**src/rtl/hazard_stall_ctrl_pkg.sv**
```systemverilog
// ----------------------------------------------------------------------------
// hazard_stall_ctrl_pkg
//   Shared encodings and defaults for the decode-stage stall controller.
//   - Tuse/Tnew are 2-bit cycle counts; TUSE_NONE marks an unused source.
//   - Default mult/div occupancy windows.
//   - src_hazard(): RAW check of one D-stage source against the E and M
//     destination registers.
// ----------------------------------------------------------------------------
package hazard_stall_ctrl_pkg;

    localparam logic [1:0] TUSE_NONE = 2'd3;
    localparam logic [4:0] REG_ZERO  = 5'd0;

    localparam int unsigned MULT_LAT_DEF = 5;
    localparam int unsigned DIV_LAT_DEF  = 10;

    // A source stalls when a pending producer will not have its result ready
    // by the time the D instruction consumes it. TUSE_NONE (3) can never be
    // below a 2-bit Tnew, so unused sources drop out naturally.
    function automatic logic src_hazard(
        input logic [4:0] src,
        input logic [1:0] tuse,
        input logic [4:0] e_wa,
        input logic [1:0] e_tnew,
        input logic [4:0] m_wa,
        input logic [1:0] m_tnew
    );
        logic w_e_hit;
        logic w_m_hit;
        w_e_hit = (src == e_wa) && (tuse < e_tnew);
        w_m_hit = (src == m_wa) && (tuse < m_tnew);
        return (src != REG_ZERO) && (w_e_hit || w_m_hit);
    endfunction

endpackage

```
**src/rtl/hazard_stall_ctrl_md_busy_timer.sv**
```systemverilog
// ----------------------------------------------------------------------------
// hazard_stall_ctrl_md_busy_timer
//   Tracks the multiply/divide unit occupancy window. A start loads the
//   operation latency; the counter then counts down to zero.
//   Ports:
//     i_clk       rising-edge clock
//     i_reset     asynchronous active-low reset
//     i_md_start  mult/div issues this cycle
//     i_md_is_div 1 = div, 0 = mult (qualifies i_md_start)
//     o_md_busy   unit occupied (counter nonzero)
// ----------------------------------------------------------------------------
module hazard_stall_ctrl_md_busy_timer
    import hazard_stall_ctrl_pkg::*;
#(
    parameter int unsigned MULT_LAT = MULT_LAT_DEF,
    parameter int unsigned DIV_LAT  = DIV_LAT_DEF
) (
    input  logic i_clk,
    input  logic i_reset,
    input  logic i_md_start,
    input  logic i_md_is_div,
    output logic o_md_busy
);

    localparam int unsigned MAX_LAT = (DIV_LAT > MULT_LAT) ? DIV_LAT : MULT_LAT;
    localparam int unsigned BW      = (MAX_LAT < 1) ? 1 : $clog2(MAX_LAT + 1);

    logic [BW-1:0] r_count;

    // A start while already busy simply reloads; the pipeline never issues one.
    always_ff @(posedge i_clk or negedge i_reset) begin
        if (!i_reset) begin
            r_count <= '0;
        end else if (i_md_start) begin
            r_count <= i_md_is_div ? BW'(DIV_LAT) : BW'(MULT_LAT);
        end else if (r_count != '0) begin
            r_count <= r_count - BW'(1);
        end
    end

    assign o_md_busy = (r_count != '0);

endmodule

```
**src/rtl/hazard_stall_ctrl.sv**
```systemverilog
// ----------------------------------------------------------------------------
// hazard_stall_ctrl
//   Decode-stage stall/redirect controller for the 5-stage pipeline.
//   Compares D-stage Tuse against E/M-stage Tnew, tracks the mult/div busy
//   window, and drives PC/IF-ID enables, the ID/EX bubble and the redirect.
//   Ports:
//     i_clk, i_reset           clock, asynchronous active-low reset
//     i_d_rs/rt, i_d_tuse_*    D-stage sources and their Tuse
//     i_d_is_md                D instr touches HI/LO or starts mult/div
//     i_d_br_valid/target      D-stage taken redirect
//     i_e_wa/tnew, i_m_wa/tnew E/M destination and Tnew
//     i_md_start, i_md_is_div  E-stage mult/div issue
//     o_pc_en, o_fd_en         PC and IF/ID enables
//     o_de_flush               bubble into ID/EX
//     o_npc_valid, o_npc       gated redirect
//     o_md_busy                mult/div unit occupied
//     o_stall_cnt              saturating count of stalled cycles
// ----------------------------------------------------------------------------
module hazard_stall_ctrl
    import hazard_stall_ctrl_pkg::*;
#(
    parameter int unsigned MULT_LAT = MULT_LAT_DEF,
    parameter int unsigned DIV_LAT  = DIV_LAT_DEF,
    parameter int unsigned CNT_W    = 32
) (
    input  logic             i_clk,
    input  logic             i_reset,
    input  logic [4:0]       i_d_rs,
    input  logic [4:0]       i_d_rt,
    input  logic [1:0]       i_d_tuse_rs,
    input  logic [1:0]       i_d_tuse_rt,
    input  logic             i_d_is_md,
    input  logic             i_d_br_valid,
    input  logic [31:0]      i_d_br_target,
    input  logic [4:0]       i_e_wa,
    input  logic [1:0]       i_e_tnew,
    input  logic [4:0]       i_m_wa,
    input  logic [1:0]       i_m_tnew,
    input  logic             i_md_start,
    input  logic             i_md_is_div,
    output logic             o_pc_en,
    output logic             o_fd_en,
    output logic             o_de_flush,
    output logic             o_npc_valid,
    output logic [31:0]      o_npc,
    output logic             o_md_busy,
    output logic [CNT_W-1:0] o_stall_cnt
);

    logic             w_rs_haz;
    logic             w_rt_haz;
    logic             w_md_haz;
    logic             w_stall;
    logic             w_md_busy;
    logic [CNT_W-1:0] r_stall_cnt;

    hazard_stall_ctrl_md_busy_timer #(
        .MULT_LAT (MULT_LAT),
        .DIV_LAT  (DIV_LAT)
    ) u_md_busy_timer (
        .i_clk       (i_clk),
        .i_reset     (i_reset),
        .i_md_start  (i_md_start),
        .i_md_is_div (i_md_is_div),
        .o_md_busy   (w_md_busy)
    );

    assign w_rs_haz = src_hazard(i_d_rs, i_d_tuse_rs, i_e_wa, i_e_tnew, i_m_wa, i_m_tnew);
    assign w_rt_haz = src_hazard(i_d_rt, i_d_tuse_rt, i_e_wa, i_e_tnew, i_m_wa, i_m_tnew);
    // md_start covers the issue cycle, before the busy counter has loaded.
    assign w_md_haz = i_d_is_md && (w_md_busy || i_md_start);
    assign w_stall  = w_rs_haz || w_rt_haz || w_md_haz;

    always_ff @(posedge i_clk or negedge i_reset) begin
        if (!i_reset) begin
            r_stall_cnt <= '0;
        end else if (w_stall && (r_stall_cnt != '1)) begin
            r_stall_cnt <= r_stall_cnt + CNT_W'(1);
        end
    end

    // Redirect is suppressed while stalled; the branch re-resolves on release.
    assign o_pc_en     = !w_stall;
    assign o_fd_en     = !w_stall;
    assign o_de_flush  = w_stall;
    assign o_npc_valid = i_d_br_valid && !w_stall;
    assign o_npc       = i_d_br_target;
    assign o_md_busy   = w_md_busy;
    assign o_stall_cnt = r_stall_cnt;

endmodule
```
**config.mk**
```make
export PLATFORM = ihp-sg13g2
export DESIGN_NAME = hazard_stall_ctrl
export DESIGN_NICKNAME = d
export VERILOG_FILES = /design/src/rtl/hazard_stall_ctrl_pkg.sv /design/src/rtl/hazard_stall_ctrl_md_busy_timer.sv /design/src/rtl/hazard_stall_ctrl.sv
export SDC_FILE = /design/constraint.sdc
export NUM_CORES = 1
export LEC_CHECK = 0
export ABC_AREA = 1
export BUFFER_PORTS_ARGS = -buffer_cell sg13g2_buf_2
export CORE_MARGIN = 25
export CORE_UTILIZATION = 48
export DETAILED_ROUTE_END_ITERATION = 16
export GPL_TIMING_DRIVEN = 0
export PLACE_DENSITY = 0.83
export SETUP_SLACK_MARGIN = 0.05
export SYNTH_ARGS = -nofsm -noshare
export SYNTH_HDL_FRONTEND = slang
export SYNTH_SLANG_ARGS = --single-unit
```
**constraint.sdc**
```tcl
create_clock -name i_clk -period 2.6 [get_ports i_clk]
set_input_delay 0.13 -clock i_clk [delete_from_list [all_inputs] [get_ports i_clk]]
set_output_delay 0.13 -clock i_clk [all_outputs]
set_load 0.05 [all_outputs]
```
**ihp-sg13g2_excerpts/config.mk**
```make
# Excerpt of ihp-sg13g2/config.mk
# A value set with ?= is a default, which the design's own settings replace.
export DONT_USE_CELLS += \
sg13g2_lgcp_1 \
sg13g2_sighold \
sg13g2_slgcp_1 \
sg13g2_dfrbp_2
export IO_PLACER_V ?= Metal2
export IO_PLACER_H ?= Metal3
export CORE_MARGIN ?= 17.5
export PLACE_DENSITY ?= 0.65
export MIN_ROUTING_LAYER    ?= Metal2
export MAX_ROUTING_LAYER    ?= Metal5
```
**ihp-sg13g2_excerpts/tech.lef**
```lef
# Excerpt of ihp-sg13g2/lef/sg13g2_tech.lef
LAYER Metal2
  TYPE ROUTING ;
  DIRECTION VERTICAL ;
  PITCH 0.48 ;
  WIDTH 0.20 ;
END Metal2
LAYER Metal3
  TYPE ROUTING ;
  DIRECTION HORIZONTAL ;
  PITCH 0.42 ;
  WIDTH 0.20 ;
END Metal3
LAYER Metal4
  TYPE ROUTING ;
  DIRECTION VERTICAL ;
  PITCH 0.48 ;
  WIDTH 0.20 ;
END Metal4
LAYER Metal5
  TYPE ROUTING ;
  DIRECTION HORIZONTAL ;
  PITCH 0.42 ;
  WIDTH 0.20 ;
END Metal5
# Excerpt of ihp-sg13g2/lef/sg13g2_stdcell.lef
SITE CoreSite
  CLASS CORE ;
  SIZE 0.48 BY 3.78 ;
END CoreSite
```
**ihp-sg13g2_excerpts/setRC.tcl**
```tcl
# Excerpt of ihp-sg13g2/setRC.tcl
# kohm/um and pF/um, for estimates until the routed wires are extracted.
set_layer_rc -layer Metal2 -resistance 2.53519E-03 -capacitance 1.69121E-04
set_layer_rc -layer Metal3 -resistance 1.54329E-03 -capacitance 1.82832E-04
set_layer_rc -layer Metal4 -resistance 6.31424E-04 -capacitance 1.66454E-04
set_layer_rc -layer Metal5 -resistance 6.84051E-04 -capacitance 8.57431E-05
set_wire_rc -signal -resistance 2.07259E-03 -capacitance 1.73072E-04
set_wire_rc -clock -resistance 2.48603E-03 -capacitance 1.44812E-04
```
**ihp-sg13g2_excerpts/cells.lib**
```liberty
/* An excerpt, not the whole library; the values are those that the flow read. Cells: for some kinds
   of gate, the type with the most instances after synthesis of the first run. It also covers part
   of the worst setup path after synthesis of the first run. Delay tables are given for some arcs of
   that path. The other tables are samples, cut to their first index points. Everything else is left
   out. */
/* ihp-sg13g2/lib/sg13g2_stdcell_typ_1p20V_25C.lib */
library (sg13g2_stdcell_typ_1p20V_25C) {
  delay_model : table_lookup;
  capacitive_load_unit (1,pf);
  leakage_power_unit : "1pW";
  time_unit : "1ns";
  voltage_unit : "1V";
  nom_temperature : 25;
  nom_voltage : 1.2;
  operating_conditions (sg13g2_stdcell_typ_1p20V_25C) {
    process : 1;
    temperature : 25;
    voltage : 1.2;
  }
  power_lut_template (POWER_7x7ds1) {
    variable_1 : input_transition_time;
    variable_2 : total_output_net_capacitance;
  }
  lu_table_template (TIMING_DELAY_7x7ds1) {
    variable_1 : input_net_transition;
    variable_2 : total_output_net_capacitance;
  }
  power_lut_template (passive_POWER_7x1ds1) {
    variable_1 : input_transition_time;
  }
  cell (sg13g2_buf_1) {
    area : 7.2576;
    cell_leakage_power : 110.317;
    pin (X) {
      direction : "output";
      function : "A";
    }
    pin (A) {
      direction : "input";
      capacitance : 0.00226339;
    }
  }
  cell (sg13g2_dfrbpq_1) {
    area : 48.9888;
    cell_leakage_power : 510.516;
    pin (Q) {
      direction : "output";
      function : "IQ";
    }
    pin (CLK) {
      direction : "input";
      capacitance : 0.00276968;
      internal_power () {
        rise_power (passive_POWER_7x1ds1) {
          index_1 ("0.0186, 0.0966");
          values ( \
            "0.0110468, 0.0106605" \
          );
        }
      }
    }
    pin (D) {
      direction : "input";
      capacitance : 0.00141962;
    }
    pin (RESET_B) {
      direction : "input";
      capacitance : 0.00508666;
    }
    ff (IQ,IQN) {
      clear : "RESET_B'";
      clocked_on : "CLK";
      next_state : "D";
    }
  }
  cell (sg13g2_inv_1) {
    area : 5.4432;
    cell_leakage_power : 63.0032;
    pin (Y) {
      direction : "output";
      function : "!(A)";
    }
    pin (A) {
      direction : "input";
      capacitance : 0.00286745;
    }
  }
  cell (sg13g2_nand2_2) {
    area : 10.8864;
    pin (Y) {
      direction : "output";
      function : "!(A*B)";
      timing () {
        related_pin : "A";
        timing_sense : negative_unate;
        timing_type : combinational;
        cell_fall (TIMING_DELAY_7x7ds1) {
          index_1 ("0.0186, 0.0966, 0.174, 0.3294, 0.6408, 1.263, 2.5074");
          index_2 ("0.001, 0.0468, 0.078, 0.1296, 0.216, 0.36, 0.6");
          values ( \
            "0.027759, 0.128487, 0.194985, 0.3049, 0.488909, 0.795165, 1.30555", \
            "0.0486642, 0.169885, 0.237191, 0.347275, 0.531201, 0.837848, 1.34838", \
            "0.0604594, 0.205843, 0.277278, 0.388975, 0.572965, 0.879277, 1.39052", \
            "0.0763355, 0.262417, 0.345925, 0.467489, 0.655471, 0.962134, 1.4726", \
            "0.099341, 0.346731, 0.452737, 0.598365, 0.809961, 1.12933, 1.64114", \
            "0.131764, 0.467953, 0.607116, 0.796369, 1.05556, 1.42464, 1.97195", \
            "0.178595, 0.631576, 0.82412, 1.07624, 1.41814, 1.88283, 2.53313" \
          );
        }
      }
    }
    pin (A) {
      direction : "input";
      capacitance : 0.00559162;
    }
    pin (B) {
      direction : "input";
      capacitance : 0.00571313;
    }
  }
  cell (sg13g2_nor2_2) {
    area : 10.8864;
    pin (Y) {
      direction : "output";
      function : "!(A+B)";
      timing () {
        related_pin : "B";
        timing_sense : negative_unate;
        timing_type : combinational;
        cell_rise (TIMING_DELAY_7x7ds1) {
          index_1 ("0.0186, 0.0966, 0.174, 0.3294, 0.6408, 1.263, 2.5074");
          index_2 ("0.001, 0.0234, 0.039, 0.0648, 0.108, 0.18, 0.3");
          values ( \
            "0.0310609, 0.0993172, 0.144975, 0.219761, 0.344584, 0.552478, 0.899323", \
            "0.0515849, 0.133242, 0.179925, 0.255235, 0.380412, 0.588677, 0.935714", \
            "0.062146, 0.161613, 0.212425, 0.289809, 0.415365, 0.623506, 0.970105", \
            "0.0767924, 0.204997, 0.266687, 0.354271, 0.486423, 0.696637, 1.04305", \
            "0.0960221, 0.26652, 0.346924, 0.456857, 0.612191, 0.839146, 1.19266", \
            "0.121341, 0.34647, 0.454533, 0.599503, 0.797765, 1.07213, 1.46405", \
            "0.153764, 0.45101, 0.594452, 0.790402, 1.05603, 1.41106, 1.90204" \
          );
        }
      }
    }
    pin (A) {
      direction : "input";
      capacitance : 0.00580332;
    }
    pin (B) {
      direction : "input";
      capacitance : 0.00560432;
    }
  }
  cell (sg13g2_o21ai_1) {
    area : 9.072;
    cell_leakage_power : 126.64;
    pin (Y) {
      direction : "output";
      function : "!((A1+A2)*B1)";
    }
    pin (A1) {
      direction : "input";
      capacitance : 0.00337155;
    }
    pin (A2) {
      direction : "input";
      capacitance : 0.0033406;
    }
    pin (B1) {
      direction : "input";
      capacitance : 0.00320963;
    }
  }
  cell (sg13g2_xnor2_1) {
    area : 14.5152;
    cell_leakage_power : 194.767;
    pin (Y) {
      direction : "output";
      function : "!(A^B)";
      internal_power () {
        related_pin : "B";
        rise_power (POWER_7x7ds1) {
          index_1 ("0.0186, 0.0966");
          index_2 ("0.001, 0.0234, 0.039");
          values ( \
            "0.00795466, 0.0079216, 0.00774113", \
            "0.00761747, 0.00777512, 0.00773681" \
          );
        }
      }
    }
    pin (A) {
      direction : "input";
      capacitance : 0.00562179;
    }
    pin (B) {
      direction : "input";
      capacitance : 0.00508831;
    }
  }
}
```
# Use of the excerpt's cells after synthesis of the first run
[synth_cells_by_type] lib_cell="dfrbpq_1" n=36 area_um2=1763.6
[synth_cells_by_type] lib_cell="buf_1" n=33 area_um2=239.5
[synth_cells_by_type] lib_cell="xnor2_1" n=32 area_um2=464.5
[synth_cells_by_type] lib_cell="inv_1" n=29 area_um2=157.9
[synth_cells_by_type] lib_cell="o21ai_1" n=26 area_um2=235.9
[synth_cells_by_type] lib_cell="nand2_2" n=16 area_um2=174.2
[synth_cells_by_type] lib_cell="nor2_2" n=1 area_um2=10.9
[synth_cells_by_type] lib_cell="other types (21)" n=116 area_um2=1170.1
[synth_cells_by_type] lib_cell="all cells" n=289 area_um2=4216.4

# Worst setup path after synthesis of the first run, arc by arc
# OpenSTA, ideal clock, no wires.
[synth_path_start] path_type="reg-to-reg" launch_clock_arrival_ns=0.0000
[synth_arcs] lib_cell="dfrbpq_1" pins="CLK->Q" edge_in_out="rise->rise" input_slew_ns=0.0000 output_load_pF=0.0644 arc_delay_ns=0.3267 t_out_ns=0.3267
[synth_arcs] lib_cell="nand2_2" pins="A->Y" edge_in_out="rise->fall" input_slew_ns=0.2676 output_load_pF=0.0136 arc_delay_ns=0.1168 t_out_ns=0.4436
[synth_arcs] lib_cell="nor3_2" pins="C->Y" edge_in_out="fall->rise" input_slew_ns=0.0908 output_load_pF=0.0132 arc_delay_ns=0.1246 t_out_ns=0.5682
[synth_arcs] lib_cell="nand4_1" pins="A->Y" edge_in_out="rise->fall" input_slew_ns=0.1266 output_load_pF=0.0136 arc_delay_ns=0.1986 t_out_ns=0.7667
[synth_arcs] lib_cell="nor3_2" pins="C->Y" edge_in_out="fall->rise" input_slew_ns=0.2086 output_load_pF=0.0058 arc_delay_ns=0.1133 t_out_ns=0.8800
[synth_arcs] lib_cell="nand4_1" pins="A->Y" edge_in_out="rise->fall" input_slew_ns=0.1006 output_load_pF=0.0106 arc_delay_ns=0.1646 t_out_ns=1.0446
[synth_arcs] lib_cell="nor3_2" pins="C->Y" edge_in_out="fall->rise" input_slew_ns=0.1789 output_load_pF=0.0091 arc_delay_ns=0.1254 t_out_ns=1.1700
[synth_arcs] lib_cell="nand4_1" pins="A->Y" edge_in_out="rise->fall" input_slew_ns=0.1153 output_load_pF=0.0104 arc_delay_ns=0.1677 t_out_ns=1.3377
[synth_arcs] lib_cell="nor3_2" pins="C->Y" edge_in_out="fall->rise" input_slew_ns=0.1759 output_load_pF=0.0114 arc_delay_ns=0.1362 t_out_ns=1.4739
[synth_arcs] lib_cell="nand3_1" pins="A->Y" edge_in_out="rise->fall" input_slew_ns=0.1277 output_load_pF=0.0159 arc_delay_ns=0.1794 t_out_ns=1.6533
[synth_arcs] lib_cell="nor2_2" pins="B->Y" edge_in_out="fall->rise" input_slew_ns=0.1773 output_load_pF=0.0057 arc_delay_ns=0.0835 t_out_ns=1.7368
[synth_arcs] lib_cell="nand2b_2" pins="B->Y" edge_in_out="rise->fall" input_slew_ns=0.0684 output_load_pF=0.0233 arc_delay_ns=0.0967 t_out_ns=1.8335
[synth_arcs] lib_cell="nand2_2" pins="A->Y" edge_in_out="fall->rise" input_slew_ns=0.0869 output_load_pF=0.0290 arc_delay_ns=0.0902 t_out_ns=1.9237
[synth_arcs] lib_cell="buf_8" pins="A->X" edge_in_out="rise->rise" input_slew_ns=0.1007 output_load_pF=0.0568 arc_delay_ns=0.1172 t_out_ns=2.0409
[synth_arcs] lib_cell="nand2_2" pins="A->Y" edge_in_out="rise->fall" input_slew_ns=0.0444 output_load_pF=0.0031 arc_delay_ns=0.0397 t_out_ns=2.0806
[synth_arcs] lib_cell="o21ai_1" pins="B1->Y" edge_in_out="fall->rise" input_slew_ns=0.0526 output_load_pF=0.0014 arc_delay_ns=0.0381 t_out_ns=2.1188
[synth_capture] arrival_time_ns=2.1188 t_required_ns=2.4716 slack_ns=0.3528

==> summary.txt, run 1 <==
Slew Limit Headroom - 0.906
I/O pin cnt - 135
Yosys warns - 1
Iter 0 DRT Violations - 139
GRT Util Overall - 0.0729
Port buffer count - 102
Setup crit end kind - flop
Post-route clock period utilization - 0.909
Fill cell count - 433
Fraction of layout instances using a drive strength above 1 - 0.339
CP max FO - 8
Full die area - 0.0207 mm2
Clock Sink Count - 36
CTS buffer count - 9
Hold path depth - 3
Pins over their fanout limit - 0
Pre-Repair DR Iteration Count - 4
Max Cap Violations - 0
Hold_buf cts - 0
Highest Clock Rate - 423 MHz
Overall power - 1.47 mW
Synth top area share - 0.418
Vias - 2217
R2R cell count - 16
Sequential fraction of the synthesis area - 0.418
Average routed wire per standard cell - 25.8 um
Post-Layout Cell Count - 428
Die X - 144 um
#FFs+latches synth - 36
Synth top cells by count - dfrbpq_1, buf_1, xnor2_1, inv_1, o21ai_1
Cell Count Post-Placement - 402
Synth-to-layout area growth - 29.9%
H-tree depth reported by CTS - 3
Slowest stage delay, CP - 0.23 ns
Die Height - 144 um
CTS root buf - buf_4
Hold Vio Cnt, Final - 0
Clock latency on the worst-skew pair - 0.22 ns
DRC - 0
Worst vdd ir - 2.42 mV
Critical Path AT - 2.46 ns
Core area - 0.00845 mm2
Mapped Cells - 289
Post-synth top flop - dfrbpq_1
Slew @ Worst Pin - 0.235 ns
Worst EP required - 2.69 ns
Min-delay src - i_md_is_div
Worst Setup Path Type - flop to flop
# Taps - 0
Worst path most repeated cell - nor3_2
PD cells - 268 mW/mm2
Layout net count - 492
Inserted Diodes - 0
Final min period - 2.36 ns
Antenna-violating nets left - 0
Synthesized area - 0.00422 mm2
Starting density of the core - 0.499
Netlist cell types - 28
Number of global-route vias before repair - 2304
Reg-to-Reg End - o_stall_cnt[21]
Hold crit path type - input port to flop
# setup viols final - 0
Initial antenna violation count - 0
Status - completed
CTS tree - built
Hold endpoint - u_md_busy_timer.r_count[3]
RSZ-0062 raised after global routing - false
R2r startpoint - o_stall_cnt[0]
Synth Area per Inst - 14.6 um2
Max-slew violations - 0
Critical-path cell list - nand2_2 -> nor3_2 -> nand4_1 -> nor3_2 -> nand4_1 -> nor3_2 -> nand4_1 -> nor3_2 -> nand3_1 -> nor2_2 -> nand2b_2 -> nand2_2 -> buf_8 -> buf_2 -> nand2_2 -> o21ai_1
Via density - 5.18
Grt ovf - 0
First-pass GRT wire length - 16.0 mm
Clk buf depth - 2
Yosys top cell by area - dfrbpq_1
DP HPWL - 9.40 mm
Clk pin slew, worst setup/hold paths - 0.04 ns
Reg2reg setup slack - 0.24 ns
Row cnt - 24
RD Place Congestion - 0.600
Static Leak - 219 nW
Clk_skew - 0.00439 ns
Syn nets - 355
Total wire length - 11.0 mm
Most frequent cell after synthesis - dfrbpq_1
Worst path slowest cell - dfrbpq_1
Top cells by area, synth - dfrbpq_1, xnor2_1, buf_1, o21ai_1, nand2_2
Critical path launch point type - flop
Largest net degree at the start of global routing - 9
==> report_power, final <==
group,total (mW),switching (mW),internal (mW)
sequential,0.846,0.0342,0.811
combinational,0.365,0.238,0.127
clock,0.260,0.129,0.131
==> layout by cell type (no fill, tap or decap), types with 3 or more instances in the layout <==
cell,Yosys,final
buf_2,0,104
buf_1,33,54
dfrbpq_1,36,36
inv_1,29,33
xnor2_1,32,32
o21ai_1,26,26
nand2_1,23,23
nand2_2,16,16
nor2_1,13,13
nand3_1,12,12
nand2b_1,11,11
buf_4,1,11
nand4_1,9,9
xor2_1,8,8
a22oi_1,6,6
nor3_1,6,6
nor3_2,5,5
nor2b_1,4,4
a21oi_1,4,4
buf_8,3,3
==> flip-flops by register name, summed over array words and instances (netlist names) <==
| register | cells |
|---|---|
| o_stall_cnt | 32 |
| u_md_busy_timer.r_count | 4 |
==> logic make-up after synthesis <==
logic type,Yosys count,synth area share
AO/OA/AOI/OAI,37,0.0830
XOR/XNOR,40,0.138
buffers and inverters,68,0.118
flip-flops,36,0.418
AND/OR/NAND/NOR,108,0.243
==> worst max path at each step <==
stage,slack (ns),from,endpoint
6_report,0.24,o_stall_cnt[0],o_stall_cnt[21]
5_1_grt,0.01,o_stall_cnt[1],o_stall_cnt[25]
4_1_cts,0.06,o_stall_cnt[0],o_stall_cnt[0]
3_5_place_dp,-0.15,o_stall_cnt[0],o_stall_cnt[14]
3_3_place_gp,0.20,o_stall_cnt[0],o_stall_cnt[13]
2_1_floorplan,0.35,o_stall_cnt[0],o_stall_cnt[18]
==> routing by layer <==
layer / vias to the layer above / wire length, um / GRT usage
Metal2: 959 / 5800 / 0.180
Metal5: - / 0 / 0
Metal3: 44 / 4960 / 0.117
Metal4: 0 / 284 / 0.00137
Metal1: 1214 / - / -
==> cell type report <==
type,count,area [um2],share of cell area
inverter,31,172,0.0315
buffer,37,325,0.0593
clock buffer,9,131,0.0238
timing repair buffer,126,1110,0.203
multi-input combinational,185,1960,0.357
clock inverter,4,21.8,0.00397
sequential,36,1760,0.322
==> stage by stage <==
step                worst slack [ns]   util  hold WS, ns  setup TNS, ns  area, um2
floorplan                      0.353      -        0.227              0       4220
global placement               0.198  0.609        0.285              0       5140
detailed placement            -0.155  0.618        0.290          -2.26       5220
CTS                           0.0597  0.639        0.117              0       5400
global route                 0.00985  0.649        0.139              0       5480
finish                         0.237  0.649        0.124              0       5480
==> worst max-delay path, delay by kind of cell, from the launching register on <==
family / cells / cell delay, ns
AOI/OAI and AO/OA: 1 / 0.05
buffers and inverters: 2 / 0.24
DFF: 1 / 0.23
and+or+nand+nor: 13 / 1.71
==> what timing repair did <==
item	CTS	global route
setup buffers	3	10
pin swaps	2	5
endpoints found under the setup margin	24	25
gates resized for setup	1	3
cloned	0	0
No activity file was read; power rests on OpenSTA's default activity.
==> inputs of run 2 (changes only) <==
--- a/config.mk
+++ b/config.mk
@@ -5,13 +5,12 @@
 export SDC_FILE = /design/constraint.sdc
 export NUM_CORES = 1
 export LEC_CHECK = 0
-export ABC_AREA = 1
 export BUFFER_PORTS_ARGS = -buffer_cell sg13g2_buf_2
 export CORE_MARGIN = 25
-export CORE_UTILIZATION = 48
+export CORE_UTILIZATION = 47
 export DETAILED_ROUTE_END_ITERATION = 16
 export GPL_TIMING_DRIVEN = 0
-export PLACE_DENSITY = 0.83
+export PLACE_DENSITY = 0.82
 export SETUP_SLACK_MARGIN = 0.05
 export SYNTH_ARGS = -nofsm -noshare
 export SYNTH_HDL_FRONTEND = slang
==> run 2 against run 1 <==
Compared with the run above: count of clock-buffer cells in the layout unchanged; critical endpoint is now o_stall_cnt[8]; clock skew increased by 0.0023 ns; non-clock buffer count decreased by 12; highest routed layer unchanged; synthesized cell count decreased by 10%.
==> summary.txt, run 2 <==
Status - completed
Clk_skew - 0.00674 ns
Post-synth top flop - dfrbpq_1
RSZ-0062 raised after global routing - false
DRC - 0
R2r startpoint - o_stall_cnt[1]
Full die area - 0.0203 mm2
Initial antenna violation count - 0
CP max FO - 8
CTS buffer count - 9
Port buffer count - 102
CP bufs+invs - 3
Sequential Area - 0.00176 mm2
Pins over their fanout limit - 0
Worst EP required - 2.70 ns
Synth top area share - 0.440
Critical path launch point type - flop
Antenna-violating nets left - 0
Min-delay src - i_md_is_div
Die Height - 142 um
Highest Clock Rate - 490 MHz
Die X - 142 um
Iter 0 DRT Violations - 122
# Taps - 0
#FFs+latches synth - 36
Critical-path cell list - and4_1 -> nand3_1 -> or4_1 -> nor3_2 -> buf_1 -> buf_2 -> buf_1 -> nor4_1 -> xnor2_1
Clock share of power - 0.156
Vias - 2081
Crit path from - o_stall_cnt[1]
Max-slew violations - 0
Inserted Diodes - 0
Pre-Repair DR Iteration Count - 4
Overall power - 1.65 mW
Synth top cells by count - buf_1, dfrbpq_1, xor2_1, nor3_1, inv_1
Slew @ Worst Pin - 0.399 ns
Static Leak - 226 nW
Hold Vio Cnt, Final - 0
Mapped Cells - 260
Resized cells post-CTS - 0
Clk pin slew, worst setup/hold paths - 0.04 ns
Worst vdd ir - 6.93 mV
Hold crit path type - input port to flop
Via density - 5.39
Synth Area per Inst - 15.4 um2
PD cells - 319 mW/mm2
Seq pwr share - 0.560
Clock latency on the worst-skew pair - 0.22 ns
Yosys warns - 1
Largest net degree at the start of global routing - 9
Total wire length - 10.5 mm
Post-route clock period utilization - 0.786
Top cells by area, synth - dfrbpq_1, xor2_1, buf_1, xnor2_1, nor3_1
Netlist cell types - 26
Setup crit end kind - flop
Post-CTS Setup Bufs - 0
RD Place Congestion - 0.608
DP HPWL - 8.99 mm
Hold_buf cts - 0
Final min period - 2.04 ns
Number of global-route vias before repair - 2184
Layout net count - 450
Sequential fraction of the synthesis area - 0.440
Max Cap Violations - 0
Syn nets - 326
Fill cell count - 442
Yosys top cell by area - dfrbpq_1
Logic gate share of total power - 0.283
Synth-to-layout area growth - 28.9%
Switching fraction of total power - 0.302
Largest register FFs - 32
Slew Limit Headroom - 0.841
Grt ovf - 0
CTS root buf - buf_4
Fraction of layout instances using a drive strength above 1 - 0.295
Worst path slowest cell - or4_1
H-tree depth reported by CTS - 3
Clk buf depth - 2
First-pass GRT wire length - 15.2 mm
Most frequent cells in the layout - buf_2, buf_1, dfrbpq_1
GRT Util Overall - 0.0702
CTS tree - built
Internal - 1.15 mW
Slowest stage delay, CP - 0.34 ns
Worst Setup Path Type - flop to flop
Starting density of the core - 0.482
Multi-input gate area - 0.00186 mm2
# setup viols final - 0
I/O pin cnt - 135
Core area - 0.00832 mm2
Switch Pwr - 498 uW
Crit path max-delay family - simple AND/OR/NAND/NOR gates
Average routed wire per standard cell - 27.1 um
Critical Path AT - 2.14 ns
Clock Sink Count - 36
Leading cell type in the layout, fill and taps excluded - buf_2
Setup tns final - 0 ns
Worst path most repeated cell - buf_1
Synthesized area - 0.00401 mm2
Row cnt - 24
[run 2: metal layers]
layer,wire [um],share of wire,global-route usage,up-vias
Metal5,0,0,0,-
Metal4,211,0.020,0.00186,0
Metal3,4430,0.42,0.105,37
Metal2,5820,0.56,0.184,919
Metal1,-,-,-,1125
[run 2: power groups by stage]
stage	clock (mW)	combinational, mW	sequential (mW)
after global placement	0	0.461	0.929
after detailed placement	0	0.473	0.932
after floorplan	0	0.182	1.06
final	0.258	0.467	0.924
after CTS	0.263	0.475	0.925
after global routing	0.285	0.503	0.935
[run 2: cells by family (layout without fill, tap and decap cells)]
| family | Yosys count | in the layout | share of synthesized area |
|---|---|---|---|
| simple gates | 98 | 98 | 0.232 |
| buf+inv | 58 | 184 | 0.0968 |
| xor+xnor | 46 | 46 | 0.167 |
| flops | 36 | 36 | 0.440 |
| compound gates | 16 | 16 | 0.0380 |
| mux | 6 | 6 | 0.0271 |
[run 2: final cells by class]
cell class,instances,share of cell area
Buffer,38,0.0541
Multi-Input combinational cell,166,0.360
Inverter,20,0.0211
Clock inverter,4,0.00421
Sequential cell,36,0.341
Timing Repair Buffer,113,0.195
Clock buffer,9,0.0253
[run 2: stage by stage]
| stage | setup WS (ns) | area (um2) | utilization | hold slack [ns] | cells |
|---|---|---|---|---|---|
| 2_1_floorplan | 0.750 | 4010 | - | 0.202 | 260 |
| 3_3_place_gp | 0.731 | 4940 | 0.593 | 0.277 | 362 |
| 3_5_place_dp | 0.569 | 5020 | 0.603 | 0.281 | 373 |
| 4_1_cts | 0.560 | 5170 | 0.621 | 0.0654 | 386 |
| 5_1_grt | 0.374 | 5170 | 0.621 | 0.0782 | 386 |
| 6_report | 0.558 | 5170 | 0.621 | 0.0735 | 386 |
[run 2: worst paths after layout]
path                       cells past startpoint                         end  slack, ns
max in group asynchronous                      3              o_stall_cnt[9]       2.07
max reg2reg                                    9              o_stall_cnt[8]       0.56
min                                            2  u_md_busy_timer.r_count[2]       0.07
max                                            9              o_stall_cnt[8]       0.56
min reg2reg                                    1             o_stall_cnt[12]       0.29
min in group asynchronous                      2             o_stall_cnt[16]       0.25
==> inputs of run 3 (changes only) <==
==> constraint.sdc (replaced) <==
create_clock -name i_clk -period 2.04 [get_ports i_clk]
set_input_delay 0.102 -clock i_clk [delete_from_list [all_inputs] [get_ports i_clk]]
set_output_delay 0.102 -clock i_clk [all_outputs]
set_load 0.05 [all_outputs]
==> run 3 against run 2 <==
Compared with the run above: global-route usage is essentially flat; sequential share of layout area decreased by 0.12 points; core utilization grew 0.22 points; final area is 0.35% higher; non-clock buffer count is 1 higher; count of clock-buffer cells in the layout is the same; clock power grew 27%; die area unchanged; power rose by 27%; via count hardly changed; largest power group unchanged.
==> summary.txt, run 3 (same netlist as run 2, synthesis figures left out) <==
Status - completed
# setup viols final - 0
Highest Clock Rate - 552 MHz
Setup ws final - 0.229 ns
Slew Limit Headroom - 0.846
Clock latency on the worst-skew pair - 0.22 ns
# Taps - 0
Clk pin slew, worst setup/hold paths - 0.04 ns
Fraction of layout instances using a drive strength above 1 - 0.302
Switching fraction of total power - 0.302
Routed wl Metal3 - 4.43 mm
Grt ovf - 0
Starting density of the core - 0.482
Critical path launch point type - flop
Number of global-route vias before repair - 2191
Seq pwr share - 0.560
Clk buf depth - 2
RSZ-0062 raised after global routing - false
Synth-to-layout area growth - 29.3%
Hold_buf cts - 0
R2R cell count - 9
Wire length on Metal2 - 5.80 mm
GRT Util Overall - 0.0706
Place WS - 0.00894 ns
CTS tree - built
Hold path depth - 2
Die X - 142 um
Clock share of power - 0.156
Setup tns final - 0 ns
Max-slew violations - 0
CTS buffer count - 9
CTS root buf - buf_4
Row cnt - 24
Post-route cell area - 0.00519 mm2
Hold endpoint - u_md_busy_timer.r_count[2]
Clock Sink Count - 36
Leading cell type in the layout, fill and taps excluded - buf_2
Post-DP Area - 0.00502 mm2
Post-route clock period utilization - 0.888
Port buffer count - 102
DP HPWL - 8.99 mm
PD cells - 405 mW/mm2
RD Place Congestion - 0.608
Critical Path AT - 1.91 ns
Reg-to-Reg End - o_stall_cnt[8]
Worst Setup Path Type - flop to flop
Core area - 0.00832 mm2
Die Height - 142 um
Average routed wire per standard cell - 27.1 um
Vias - 2079
Full die area - 0.0203 mm2
Worst EP required - 2.14 ns
Via density - 5.37
Antenna-violating nets left - 0
Switch Pwr - 634 uW
Slew @ Worst Pin - 0.387 ns
Setup crit end kind - flop
DR WL Metal4 - 258 um
DRC - 0
CP max FO - 8
Largest register FFs - 32
R2r startpoint - o_stall_cnt[18]
H-tree depth reported by CTS - 3
Internal - 1.47 mW
Pre-Repair DR Iteration Count - 4
Overall power - 2.10 mW
Hold Vio Cnt, Final - 0
Inserted Diodes - 0
Worst vdd ir - 8.88 mV
Total wire length - 10.5 mm
Hold crit path type - input port to flop
Largest net degree at the start of global routing - 9
Min-delay src - i_md_is_div
Layout net count - 451
First-pass GRT wire length - 15.3 mm
Clk_skew - 0.00640 ns
Static Leak - 225 nW
Pins over their fanout limit - 0
Logic gate share of total power - 0.284
Core Util, Final - 0.623
Initial antenna violation count - 0
I/O pin cnt - 135
Most frequent cells in the layout - buf_2, buf_1, dfrbpq_1
Final min period - 1.81 ns
Iter 0 DRT Violations - 119
Max Cap Violations - 0
Reg2reg setup slack - 0.23 ns
run 3: cell count changes in the layout (fill, tap and decap cells not counted):
cell / before / now
buf_1: 47 / 46
buf_2: 104 / 106
nor3_2: 1 / 2
nor3_1: 22 / 21
run 3: worst max-delay path, stage by stage (launching register included):
cell      delay [ns]
dfrbpq_1        0.24
and4_1          0.21
nand4_1         0.17
or4_1           0.30
nor3_2          0.16
buf_2           0.17
buf_2           0.12
buf_2           0.13
nor4_1          0.07
xnor2_1         0.11
run 3: per-stage QoR:
step	hold WS, ns	cells
floorplan	0.174	260
global placement	0.267	362
detailed placement	0.270	373
CTS	0.0374	387
global route	0.0502	387
finish	0.0457	387
run 3: how the worst max path moves through the flow:
| stage | from | to | slack (ns) |
|---|---|---|---|
| after CTS | u_md_busy_timer.r_count[1] | o_npc_valid | 0.08 |
| after global placement | o_stall_cnt[1] | o_stall_cnt[12] | 0.17 |
| after floorplan | u_md_busy_timer.r_count[1] | o_npc_valid | 0.22 |
| after global routing | u_md_busy_timer.r_count[1] | o_npc_valid | 0.07 |
| after detailed placement | o_stall_cnt[1] | o_stall_cnt[8] | 0.009 |
| final | o_stall_cnt[18] | o_stall_cnt[8] | 0.23 |
run 3: area by class of cell:
cell class | instances | area, um2
flip-flops and latches | 36 | 1760
multi-input cells | 166 | 1870
clock inverters | 4 | 21.8
inverters | 20 | 109
clock buffers | 9 | 131
plain buffers | 38 | 279
fillers | 440 | 3130
repair buffers | 114 | 1020
run 3: power by group through the flow:
stage / clock (mW) / sequential [mW] / combinational [mW]
floorplan: 0 / 1.35 / 0.232
global placement: 0 / 1.18 / 0.588
detailed placement: 0 / 1.19 / 0.603
finish: 0.328 / 1.18 / 0.596
global route: 0.363 / 1.19 / 0.642
CTS: 0.335 / 1.18 / 0.606
run 3: metal layers:
metal / part of all wire / vias up / GRT usage
Metal5: 0 / - / 0
Metal4: 0.025 / 0 / 0.00186
Metal2: 0.55 / 900 / 0.186
Metal3: 0.42 / 52 / 0.105
Metal1: - / 1127 / -
run 3: what timing repair did:
action                                  4_1_cts  5_1_grt
gates cloned                                  0        0
setup buffers                                 1        0
pin swaps                                     0        2
endpoints found under the setup margin        8       12
gates resized for setup                       0        3
